===== src/rtl/ret_stack_pkg.sv =====
// Shared TB4004 constants and the ret_stack operation decode.
// Build option: RET_STACK_WRAP_EN selects overwrite-oldest on push-while-full.
package tb4004_pkg;
    localparam int ADDR_W          = 12;
    localparam int RET_STACK_DEPTH = 8;
endpackage

package ret_stack_pkg;
    typedef enum logic [2:0] {
        OP_IDLE,
        OP_PUSH,
        OP_PUSH_FULL,
        OP_POP,
        OP_POP_EMPTY,
        OP_REPLACE,
        OP_PUSH_UNDER
    } op_e;

    // Push+pop on an empty stack degrades to a plain push plus an underflow mark.
    function automatic op_e decode_op(input logic push, input logic pop,
                                      input logic empty, input logic full);
        op_e op;
        op = OP_IDLE;
        if (push && pop)
            op = empty ? OP_PUSH_UNDER : OP_REPLACE;
        else if (push)
            op = full ? OP_PUSH_FULL : OP_PUSH;
        else if (pop)
            op = empty ? OP_POP_EMPTY : OP_POP;
        return op;
    endfunction
endpackage


===== src/rtl/ret_stack_if.sv =====
// Request/status bundle between the TB4004 sequencer (master) and ret_stack (slave).
interface ret_stack_if #(
    parameter int WIDTH = 12,
    parameter int DEPTH = 8
);
    localparam int PTR_W = $clog2(DEPTH);

    logic             push;
    logic             pop;
    logic [WIDTH-1:0] pushData;
    logic             clrErr;
    logic [WIDTH-1:0] topData;
    logic [WIDTH-1:0] popData;
    logic             popValid;
    logic [PTR_W:0]   count;
    logic             empty;
    logic             full;
    logic             overflow;
    logic             underflow;

    modport master (
        output push, pop, pushData, clrErr,
        input  topData, popData, popValid, count, empty, full, overflow, underflow
    );

    modport slave (
        input  push, pop, pushData, clrErr,
        output topData, popData, popValid, count, empty, full, overflow, underflow
    );
endinterface


===== src/rtl/ret_stack_mem.sv =====
// DEPTH x WIDTH register array: one synchronous write port, one combinational read port.
module ret_stack_mem #(
    parameter int WIDTH = 12,
    parameter int DEPTH = 8,
    parameter int PTR_W = $clog2(DEPTH)
) (
    input  logic             clk,
    input  logic             we,
    input  logic [PTR_W-1:0] waddr,
    input  logic [WIDTH-1:0] wdata,
    input  logic [PTR_W-1:0] raddr,
    output logic [WIDTH-1:0] rdata
);
    logic [WIDTH-1:0] mem [DEPTH];

    // No reset so the array can map onto distributed RAM.
    always_ff @(posedge clk) begin
        if (we)
            mem[waddr] <= wdata;
    end

    assign rdata = mem[raddr];
endmodule


===== src/rtl/ret_stack.sv =====
// Return-address stack for TB4004: push/pop/replace-top, occupancy status, sticky errors.
// Define RET_STACK_WRAP_EN for 4004-style overwrite of the oldest entry when full.
module ret_stack
    import ret_stack_pkg::*;
#(
    parameter int WIDTH = tb4004_pkg::ADDR_W,
    parameter int DEPTH = tb4004_pkg::RET_STACK_DEPTH
) (
    input logic       clk,
    input logic       rst,
    ret_stack_if.slave bus
);
    localparam int             PTR_W    = $clog2(DEPTH);
    localparam logic [PTR_W:0] CNT_FULL = (PTR_W+1)'(DEPTH);

    logic [PTR_W-1:0] ptr, ptr_nxt, top_idx, waddr;
    logic [PTR_W:0]   cnt, cnt_nxt;
    logic [WIDTH-1:0] rdata, pop_q;
    logic             pop_vld_q, ovf_q, unf_q;
    logic             we, pop_take, set_ovf, set_unf;
    logic             is_empty, is_full;
    op_e              op;

    assign is_empty = (cnt == '0);
    assign is_full  = (cnt == CNT_FULL);
    assign top_idx  = ptr - 1'b1;

    ret_stack_mem #(
        .WIDTH (WIDTH),
        .DEPTH (DEPTH),
        .PTR_W (PTR_W)
    ) u_mem (
        .clk   (clk),
        .we    (we & ~rst),
        .waddr (waddr),
        .wdata (bus.pushData),
        .raddr (top_idx),
        .rdata (rdata)
    );

    always_comb begin
        op       = decode_op(bus.push, bus.pop, is_empty, is_full);
        we       = 1'b0;
        waddr    = ptr;
        ptr_nxt  = ptr;
        cnt_nxt  = cnt;
        pop_take = 1'b0;
        set_ovf  = 1'b0;
        set_unf  = 1'b0;
        case (op)
            OP_PUSH, OP_PUSH_UNDER: begin
                we      = 1'b1;
                ptr_nxt = ptr + 1'b1;
                cnt_nxt = cnt + 1'b1;
                set_unf = (op == OP_PUSH_UNDER);
            end
            OP_PUSH_FULL: begin
                set_ovf = 1'b1;
`ifdef RET_STACK_WRAP_EN
                // Oldest entry sits at ptr when full; overwrite it and keep count pinned.
                we      = 1'b1;
                ptr_nxt = ptr + 1'b1;
`endif
            end
            OP_POP: begin
                pop_take = 1'b1;
                ptr_nxt  = top_idx;
                cnt_nxt  = cnt - 1'b1;
            end
            OP_POP_EMPTY: begin
                set_unf = 1'b1;
            end
            OP_REPLACE: begin
                we       = 1'b1;
                waddr    = top_idx;
                pop_take = 1'b1;
            end
            default: ;
        endcase
    end

    always_ff @(posedge clk) begin
        if (rst) begin
            ptr       <= '0;
            cnt       <= '0;
            pop_q     <= '0;
            pop_vld_q <= 1'b0;
            ovf_q     <= 1'b0;
            unf_q     <= 1'b0;
        end else begin
            ptr       <= ptr_nxt;
            cnt       <= cnt_nxt;
            pop_vld_q <= pop_take;
            if (pop_take)
                pop_q <= rdata;
            // A set in the same cycle as clrErr wins.
            ovf_q     <= set_ovf | (ovf_q & ~bus.clrErr);
            unf_q     <= set_unf | (unf_q & ~bus.clrErr);
        end
    end

    assign bus.topData   = is_empty ? '0 : rdata;
    assign bus.popData   = pop_q;
    assign bus.popValid  = pop_vld_q;
    assign bus.count     = cnt;
    assign bus.empty     = is_empty;
    assign bus.full      = is_full;
    assign bus.overflow  = ovf_q;
    assign bus.underflow = unf_q;
endmodule


===== src/flat_wrapper.sv =====
// flat-port wrapper written by rule: the top's interface ports become plain ports
module ret_stack_flat import ret_stack_pkg::*;
#(
    parameter int WIDTH = tb4004_pkg::ADDR_W,
    parameter int DEPTH = tb4004_pkg::RET_STACK_DEPTH
)
  (clk, rst, bus_push, bus_pop, bus_pushData, bus_clrErr, bus_topData, bus_popData, bus_popValid, bus_count, bus_empty, bus_full, bus_overflow, bus_underflow);
  ret_stack_if #(.WIDTH(WIDTH), .DEPTH(DEPTH)) bus_i ();
  input logic clk;
  input logic rst;
  input wire logic [$bits(bus_i.push)-1:0] bus_push;
  input wire logic [$bits(bus_i.pop)-1:0] bus_pop;
  input wire logic [$bits(bus_i.pushData)-1:0] bus_pushData;
  input wire logic [$bits(bus_i.clrErr)-1:0] bus_clrErr;
  output wire logic [$bits(bus_i.topData)-1:0] bus_topData;
  output wire logic [$bits(bus_i.popData)-1:0] bus_popData;
  output wire logic [$bits(bus_i.popValid)-1:0] bus_popValid;
  output wire logic [$bits(bus_i.count)-1:0] bus_count;
  output wire logic [$bits(bus_i.empty)-1:0] bus_empty;
  output wire logic [$bits(bus_i.full)-1:0] bus_full;
  output wire logic [$bits(bus_i.overflow)-1:0] bus_overflow;
  output wire logic [$bits(bus_i.underflow)-1:0] bus_underflow;
  assign bus_i.push = bus_push;
  assign bus_i.pop = bus_pop;
  assign bus_i.pushData = bus_pushData;
  assign bus_i.clrErr = bus_clrErr;
  assign bus_topData = bus_i.topData;
  assign bus_popData = bus_i.popData;
  assign bus_popValid = bus_i.popValid;
  assign bus_count = bus_i.count;
  assign bus_empty = bus_i.empty;
  assign bus_full = bus_i.full;
  assign bus_overflow = bus_i.overflow;
  assign bus_underflow = bus_i.underflow;
  ret_stack #(.WIDTH(WIDTH), .DEPTH(DEPTH)) u_core (.clk(clk), .rst(rst), .bus(bus_i));
endmodule

===== config.mk =====
export PLATFORM = ihp-sg13g2
export DESIGN_NAME = ret_stack_flat
export DESIGN_NICKNAME = d
export VERILOG_FILES = /design/src/rtl/ret_stack_pkg.sv /design/src/rtl/ret_stack_if.sv /design/src/rtl/ret_stack_mem.sv /design/src/rtl/ret_stack.sv /design/src/flat_wrapper.sv
export SDC_FILE = /design/constraint.sdc
export NUM_CORES = 1
export LEC_CHECK = 0
export BUFFER_PORTS_ARGS = -buffer_cell sg13g2_buf_2
export CAP_MARGIN = 0
export CELL_PAD_IN_SITES_DETAIL_PLACEMENT = 0
export CELL_PAD_IN_SITES_GLOBAL_PLACEMENT = 1
export CORE_ASPECT_RATIO = 2
export CORE_UTILIZATION = 46
export DETAILED_ROUTE_END_ITERATION = 8
export HOLD_SLACK_MARGIN = 0.03
export PLACE_DENSITY_LB_ADDON = 0.1
export RECOVER_POWER = 50
export REMOVE_ABC_BUFFERS = 1
export SLEW_MARGIN = 15
export SYNTH_ARGS = -nofsm -noshare
export SYNTH_HDL_FRONTEND = slang
export SYNTH_SLANG_ARGS = --single-unit

===== constraint.sdc =====
create_clock -name clk -period 2 [get_ports clk]
set_clock_uncertainty 0.05 [all_clocks]
set_input_delay 0.4 -clock clk [delete_from_list [all_inputs] [get_ports clk]]
set_output_delay 0.4 -clock clk [all_outputs]
set_load 0.03 [all_outputs]

==> flow_summary.toml, run 1 <==
[synthesis]
muxShareOfSynthArea = 0.223
yosysUniqueCellTypes = 28
ys_seq_area_frac = 0.569
synth_comb_area_leader = "multiplexers"
synth_compound_gate_area_share = 0.0840
synth-xor-area-share = 0.00714
synth_cells = 473
synth-simple-area-share = 0.0746
syn_avg_cell_area_um2 = 21.5
post-synth-top-area-cell = "dfrbpq_1"
ys_ff_latch = 118
netlist_area_um2 = 10200
synth_top_area_frac = 0.569
synthFlopType = "dfrbpq_1"
yosys_warnings = 1
synth_area_leaders = "dfrbpq_1 (57%), mux2_1 (22%), nor2_1 (3.5%), a22oi_1 (3.0%), a21oi_1 (2.6%)"

[timing]
hold_viol_final = 0
fmax_mhz = 525
hold_ws_ps = 238
setup_violations = 0
setup_ws_ps = 96.2
fin_setup_tns_ps = 0
drv_fanout = 1
worst_pin_slew_ps = 400
finalCritPeriodShare = 0.952
slew_headroom = 0.841
fin_crit_ps = 1900
slew_viol_final = 0

[hold_path]
min_path_type = "input port to flop"

[clocking]
clkSinkCount = 118
clk_pin_slew_ps = 20
root_buffer = "buf_8"
cts_tree = "built"
hold_buffers = 0
cts_htree_levels = 5
cts_max_path_buffers = 3
numCtsBuffers = 49
clk_latency_ps = 360

[die]
start_util = 0.467
fp.dieH_um = 245
num_rows = 55
core_um2 = 21800
die_area_um2 = 34400
die_w_um = 140
tap_cells = 0
num_io_pins = 50

[setup_path]
worstPathArrival_ps = 1450
crit_slowest_cell = "dfrbpq_2"
crit_chain = "buf_8 > buf_2 > mux2_1 > a221oi_1 > a21oi_1 > nor2_1 > nor2_1 > buf_2"
critical_path_class = "flop to output pin"
cp.required_ps = 1550
crit_path_end_kind = "output pin"
path_max_fanout = 8
cpPeakStageDelay_ps = 240
start_kind = "flop"

[placement]
dpl.hpwl_um = 15200
gp_congestion = 0.470
post-place-ws_ps = 268
portBuffers = 49
dp.cells = 649

[global_route]
grt_max_degree = 17
grt_pass1_wl_um = 32000
grt_pass1_vias = 4407
antenna_found_initial = 0
grt-ovfl-total = 0
grt_usage = 0.0855

[final_layout]
syn2layout_area_growth_pct = 29.9
drive_above_1_share = 0.151
seqCellArea_um2 = 5780
fillerInstances = 1112
n_antenna_cell = 0
final_cells = 715
multi_input_area_um2 = 3970
nets = 724

[power]
p_leak_nw = 624
ir_drop_v = 0.00742
power.density_nw_per_um2 = 737

[route]
vias_per_cell = 5.80
dr.pass1.iters = 4
wire_per_inst_um = 28.9
drtIter0Drc = 247
post-route-drc-count = 0
ant_nets = 0
vias = 4145
wl_um = 20700

[status]
violations = "max-fanout violations"
status = "finished, violations left"

[job]
max-cap-violations = 0
## per-layer routing
metal	track usage	vias up	wire length [um]
Metal1	-	2150	-
Metal2	0.232	1891	11700
Metal4	0.00250	0	763
Metal5	0	-	0
Metal3	0.120	104	8230
## synth_stat cells (2+ instances only)
master and n:
o21ai_1 14, nor3_1 6, nor2b_1 7, nand3b_1 3
nand2b_1 2, nand2_1 6, a22oi_1 28, nand3_1 2
buf_2 7, dfrbpq_1 118, nor4_1 6, buf_1 36
xnor2_1 2, mux4_1 2, mux2_1 121, nor2_1 49
a21oi_1 29, a221oi_1 11, inv_1 7, and2_1 4
buf_4 4, xor2_1 3
## layout make-up
type,count,area share
timing repair buffer,113,0.0756
multi-input combinational,300,0.300
tie,118,0.0649
inverter,7,0.00302
clock buffer,49,0.114
sequential,118,0.438
clock inverter,10,0.00412
## where the power goes
group	switching (W)	internal (W)
Combinational	0.000884	0.000910
Sequential	0.000291	0.00434
Clock	0.000927	0.00238
## critical path, delay by kind of cell, from the launching register on
| family | cells | cell delay [ps] |
|---|---|---|
| DFF | 1 | 240 |
| muxes | 1 | 170 |
| buffers and inverters | 3 | 350 |
| AOI/OAI and AO/OA | 2 | 190 |
| and+or+nand+nor | 2 | 150 |
## kinds of logic (layout without fill, tap and decap cells)
group | Yosys count | in the layout
mux | 123 | 123
flops | 118 | 118
simple gates | 90 | 90
other cells | 1 | 118
compound gates | 82 | 82
xor+xnor | 5 | 5
buf+inv | 54 | 179
## stage by stage
step | util | area, um^2 | power (W)
finish | 0.607 | 13200 | 0.00973
global route | 0.607 | 13200 | 0.0101
CTS | 0.604 | 13100 | 0.00974
detailed placement | 0.532 | 11600 | 0.00640
global placement | 0.532 | 11600 | 0.00636
floorplan | - | 10600 | 0.00578
## layout by cell type, fill, tap and decap left out, types with 2 or more instances in the layout
master,Yosys,routed
a21oi_1,29,28
a221oi_1,11,11
a22oi_1,28,28
and2_1,4,4
buf_1,36,62
buf_16,0,16
buf_2,7,42
buf_4,4,5
buf_8,0,37
dfrbpq_1,118,117
inv_1,7,16
mux2_1,121,121
mux4_1,2,2
nand2_1,6,6
nand2b_1,2,2
nand3_1,2,2
nand3b_1,3,3
nor2_1,49,47
nor2_2,1,3
nor2b_1,7,5
nor2b_2,0,2
nor3_1,6,6
nor4_1,6,7
o21ai_1,14,14
tiehi,1,118
xnor2_1,2,2
xor2_1,3,3
## repair_timing
item,4_1_cts,5_1_grt
setup buffers,0,7
setup endpoints to repair,10,12
resized for setup,5,18
pin swaps,0,2
## registers in the layout, indices dropped and copies added, names as in the netlist
name / count
u_core.bus.popValid: 1
u_core.bus.underflow: 1
u_core.u_mem.mem: 96
u_core.bus.overflow: 1
u_core.bus.popData: 12
u_core.ptr: 3
u_core.bus.count: 4
## path summary, 6_finish.rpt
kind / from / cells past startpoint / slack, ps / to
hold / removal: bus_pushData[9] / 2 / 240 / u_core.u_mem.mem[7][9]$_DFFE_PP_
setup reg to reg: u_core.bus.count[3]$_SDFFE_PP0P_ / 7 / 320 / u_core.u_mem.mem[4][1]$_DFFE_PP_
setup / recovery: u_core.ptr[1]$_SDFFE_PP0P_ / 8 / 100 / bus_topData[2]
hold reg to reg: u_core.bus.popData[11]$_SDFFE_PP0P_ / 2 / 260 / u_core.bus.popData[11]$_SDFFE_PP0P_
Note: power is estimated with default switching activity, not from simulation.
==> run 2: changes to the inputs <==
==> constraint.sdc (replaced) <==
create_clock -name clk -period 2.34 [get_ports clk]
set_clock_uncertainty 0.05 [all_clocks]
set_input_delay 0.468 -clock clk [delete_from_list [all_inputs] [get_ports clk]]
set_output_delay 0.468 -clock clk [all_outputs]
set_load 0.03 [all_outputs]
==> run 2 against run 1 <==
Against the previous run:
- the run still ends with max-fanout violations unresolved
- die area unchanged
- via count is 0.77% lower
- highest routed layer unchanged
- total power down 15%
- flip-flop and latch count did not move
- critical endpoint is now bus_topData[0]
- largest power group unchanged
==> flow_summary.toml, run 2 (synthesized netlist as in run 1, its figures left out) <==
[setup_path]
critical_path_class = "flop to output pin"
path_max_fanout = 8
crit_path_end_kind = "output pin"
worstPathArrival_ps = 1650
crit_chain = "buf_1 > mux2_1 > a221oi_1 > a21oi_1 > nor2_1 > nor2_1 > buf_2"
cp.required_ps = 1820
path_buf_inv = 2
crit_slowest_cell = "buf_1"
cpPeakStageDelay_ps = 270
start_kind = "flop"
timing.reg2reg.setup_slack_ps = 500
crit_family = "buffers and inverters"
critPathMostFrequentCell = "nor2_1"

[route]
ant_nets = 0
wire_per_inst_um = 29.4
vias = 4113
drtIter0Drc = 219
post-route-drc-count = 0
metal2Wirelength_um = 11900
wl_um = 20600
vias_per_cell = 5.87
routed-wl-metal4_um = 480
wl_metal3_um = 8180
dr.pass1.iters = 4
top_layer = "Metal4"

[timing]
hold_viol_final = 0
slew_headroom = 0.846
slew_viol_final = 0
drv_fanout = 1
worst_pin_slew_ps = 386
setup_ws_ps = 175
hold_ws_ps = 253
fin_crit_ps = 2170
setup_violations = 0
rsz0062_at_grt = "no"
finalCritPeriodShare = 0.925
fmax_mhz = 462

[global_route]
antenna_found_initial = 0
grt_max_degree = 17
grt-ovfl-total = 0
grt_pass1_vias = 4343
grt_pass1_wl_um = 31800
grt_usage = 0.0849

[clocking]
cts_htree_levels = 5
clk_latency_ps = 360
clkSinkCount = 118
root_buffer = "buf_8"
cts_tree = "built"
cts_max_path_buffers = 3
clk_pin_slew_ps = 20
numCtsBuffers = 49

[die]
die_w_um = 140
tap_cells = 0
core_um2 = 21800
num_io_pins = 50
start_util = 0.467
num_rows = 55
die_area_um2 = 34400
fp.dieH_um = 245

[final_layout]
regMostFlops = "u_core.u_mem.mem"
utilization = 0.596
fillerInstances = 1128
nets = 710
stdcell_area_um2 = 13000
final_cell_mix = "mux2_1 (121), dfrbpq_1 (118), tiehi (118), buf_1 (61), nor2_1 (50)"
n_antenna_cell = 0
syn2layout_area_growth_pct = 27.6
final_common_cell = "mux2_1"
largest_register_ffs = 96
drive_above_1_share = 0.126

[status]
status = "finished, violations left"
violations = "max-fanout violations"

[power]
power.density_nw_per_um2 = 636
p_leak_nw = 636
ir_drop_v = 0.0141

[placement]
portBuffers = 49
post-place-ws_ps = 369
gp_congestion = 0.476
place_area_um2 = 11400
dpl.hpwl_um = 15500

[hold_path]
min_path_type = "input port to flop"

[job]
max-cap-violations = 0
[run 2: repair_timing]
item / CTS / global route
gates resized for setup: 0 / 3
setup endpoints to repair: 0 / 8
hold buffers: 0 / 0
setup buffers: 0 / 2
[run 2: worst paths after layout]
| kind | start | to | depth (start not counted) |
|---|---|---|---|
| worst min-delay path | rst | u_core.ptr[0]$_SDFFE_PP0P_ | 2 |
| worst max-delay path | u_core.ptr[1]$_SDFFE_PP0P_ | bus_topData[0] | 7 |
| worst max register to register | u_core.bus.count[0]$_SDFFE_PP0P_ | u_core.u_mem.mem[4][3]$_DFFE_PP_ | 7 |
| worst min register to register | u_core.bus.popData[11]$_SDFFE_PP0P_ | u_core.bus.popData[11]$_SDFFE_PP0P_ | 2 |
[run 2: area by class of cell]
type / count / area (um^2) / area share
sequential: 118 / 5780 / 0.446
multi-input combinational: 300 / 3950 / 0.304
clock buffer: 49 / 1500 / 0.116
tie: 118 / 856 / 0.0660
timing repair buffer: 99 / 787 / 0.0607
clock inverter: 10 / 54.4 / 0.00420
inverter: 7 / 38.1 / 0.00294
[run 2: worst reg2reg max path: cells and delay by family, from the launching register on]
family	cells	stage delay [ps]
compound gates	1	150
mux	1	230
simple gates	3	580
flops	1	260
buf+inv	2	440
[run 2: metrics by stage]
stage	total power, W	std cells	TNS, ps
5_1_grt	0.00859	701	0
4_1_cts	0.00829	699	0
3_3_place_gp	0.00541	640	0
3_5_place_dp	0.00545	640	0
2_1_floorplan	0.00494	543	-3990
6_report	0.00825	701	0
[run 2: routing by layer]
| layer | vias up | track usage |
|---|---|---|
| Metal3 | 86 | 0.119 |
| Metal2 | 1903 | 0.231 |
| Metal4 | 0 | 0.00158 |
| Metal5 | - | 0 |
| Metal1 | 2124 | - |
[run 2: power by group]
part	internal, W	switching [W]
clock network	0.00203	0.000793
logic	0.000720	0.000741
registers	0.00371	0.000254
total	0.00646	0.00179
==> run 3: changes to the inputs <==
--- a/config.mk
+++ b/config.mk
@@ -9,13 +9,13 @@
 export CAP_MARGIN = 0
 export CELL_PAD_IN_SITES_DETAIL_PLACEMENT = 0
 export CELL_PAD_IN_SITES_GLOBAL_PLACEMENT = 1
-export CORE_ASPECT_RATIO = 2
 export CORE_UTILIZATION = 46
 export DETAILED_ROUTE_END_ITERATION = 8
 export HOLD_SLACK_MARGIN = 0.03
 export PLACE_DENSITY_LB_ADDON = 0.1
 export RECOVER_POWER = 50
 export REMOVE_ABC_BUFFERS = 1
+export SKIP_CTS_REPAIR_TIMING = 1
 export SLEW_MARGIN = 15
 export SYNTH_ARGS = -nofsm -noshare
 export SYNTH_HDL_FRONTEND = slang
==> run 3 against run 2 <==
Against the previous run:
- the flow still finishes with violations (max-fanout violations)
- final cell count decreased by 0.14%
- non-clock buffer count is 1 lower
- critical path type unchanged
- register-to-register slack improved by 20 ps
- global-route usage down 0.34 points
- core utilization is 1.3 points higher
- sequential share of layout area about the same
- flip-flop and latch count is the same
- clock power hardly changed
- via count decreased by 2.3%
- sequential power is essentially flat
==> flow_summary.toml, run 3 (synthesized netlist as in run 1, its figures left out) <==
[timing]
hold_viol_final = 0
finalCritPeriodShare = 0.926
setup_violations = 0
hold_ws_ps = 265
fmax_mhz = 461
worst_pin_slew_ps = 363
fin_crit_ps = 2170
rsz0062_at_grt = "no"
slew_viol_final = 0
slew_headroom = 0.855
drv_fanout = 1

[die]
fp.dieH_um = 184
num_io_pins = 50
die_area_um2 = 33700
tap_cells = 0
num_rows = 38
die_w_um = 184
start_util = 0.477
core_um2 = 21300

[route]
post-route-drc-count = 0
wire_per_inst_um = 27.5
vias = 4018
wl_um = 19200
vias_per_cell = 5.74
ant_nets = 0
dr.pass1.iters = 4
drtIter0Drc = 113

[setup_path]
rr_endpoint = "u_core.u_mem.mem[2][0]$_DFFE_PP_"
r2r-start = "u_core.bus.count[2]$_SDFFE_PP0P_"
critical_path_class = "flop to output pin"
start_kind = "flop"
path_max_fanout = 8
worst_r2r_path_depth = 7
cp.required_ps = 1820
worstPathArrival_ps = 1650
crit_path_end_kind = "output pin"
timing.reg2reg.setup_slack_ps = 520

[power]
pwr-share-clk = 0.345
p_total_w = 0.00823
p_leak_nw = 608
p_comb_frac = 0.175
power.density_nw_per_um2 = 634
ir_drop_v = 0.00656
swShare = 0.215
switchingPower_w = 0.00177
internal_power_w = 0.00646
seq_power_share = 0.480

[global_route]
grt_use_metal2 = 0.199
grt_max_degree = 17
use_metal4 = 0.00133
top_usage_layer = "Metal2"
grt-ovfl-total = 0
grt_usage = 0.0814
antenna_found_initial = 0
grt_pass1_vias = 4482
grt_pass1_wl_um = 30800
grtUsagemetal3 = 0.133

[clocking]
cts_htree_levels = 5
cts_max_path_buffers = 3
cts_tree = "built"
root_buffer = "buf_8"
clkSinkCount = 118
numCtsBuffers = 49
clk_pin_slew_ps = 20
clk_latency_ps = 370

[placement]
dp.cells = 641
gp_congestion = 0.453
dpl.hpwl_um = 13900
portBuffers = 49

[final_layout]
drive_above_1_share = 0.129
syn2layout_area_growth_pct = 27.6
final_cell_mix = "mux2_1 (121), dfrbpq_1 (118), tiehi (118), buf_1 (60), nor2_1 (49)"
regMostFlops = "u_core.u_mem.mem"
final_cells = 700
final_common_cell = "mux2_1"
largest_register_ffs = 96
utilization = 0.609
n_antenna_cell = 0
nets = 709

[hold_path]
min_path_type = "flop to flop"
hold_depth = 1
hp-start = "u_core.u_mem.mem[0][4]$_DFFE_PP_"
hold_end = "u_core.u_mem.mem[0][4]$_DFFE_PP_"

[job]
max-cap-violations = 0

[status]
status = "finished, violations left"
violations = "max-fanout violations"
run 3: changes by cell type in the layout (fill, tap and decap cells not counted):
cell	before	now
nor4_1	7	6
nor4_2	0	1
nor2_2	0	1
buf_1	61	60
nor2_1	50	49
run 3: stage by stage:
step	TNS, ps	worst slack [ps]	area [um^2]
after floorplan	-3990	-166	10600
after global placement	0	473	11400
after detailed placement	0	484	11400
after CTS	0	95.7	13000
after global routing	0	28.4	13000
final	0	173	13000
run 3: worst max-delay path by stage:
stage,from,slack [ps],endpoint,depth (start not counted)
after detailed placement,bus_pop,480,u_core.u_mem.mem[2][7]$_DFFE_PP_,7
after floorplan,u_core.bus.count[0]$_SDFFE_PP0P_,-170,u_core.u_mem.mem[0][0]$_DFFE_PP_,5
after global routing,u_core.ptr[1]$_SDFFE_PP0P_,30,bus_topData[5],7
final,u_core.ptr[2]$_SDFFE_PP0P_,170,bus_topData[7],8
after global placement,u_core.ptr[2]$_SDFFE_PP0P_,470,bus_topData[7],8
after CTS,u_core.ptr[2]$_SDFFE_PP0P_,100,bus_topData[7],8
run 3: worst max-delay path, cell delays in order, from the launching register on:
cell,delay (ps)
dfrbpq_1,240
buf_1,170
buf_2,180
buf_1,200
a221oi_1,80
a21oi_1,110
nor2_1,70
nor2_1,90
buf_2,140
run 3: power groups by stage:
stage               registers (W)  clock network (W)  logic [W]
finish                    0.00395            0.00284    0.00144
global route              0.00401            0.00299    0.00158
CTS                       0.00396            0.00286    0.00146
detailed placement        0.00397                  0    0.00144
global placement          0.00397                  0    0.00142
floorplan                 0.00398                  0   0.000964
run 3: metal layers:
metal	vias up	wire, um
Metal1	2114	-
Metal2	1854	10100
Metal3	48	8730
Metal4	2	363
Metal5	-	20
run 3: area by class of cell:
type                       count  area (um^2)
timing repair buffer          98          780
tie                          118          856
fill                        1091         8330
clock inverter                10         54.4
inverter                       7         38.1
sequential                   118         5780
clock buffer                  49         1500
multi-input combinational    300         3960
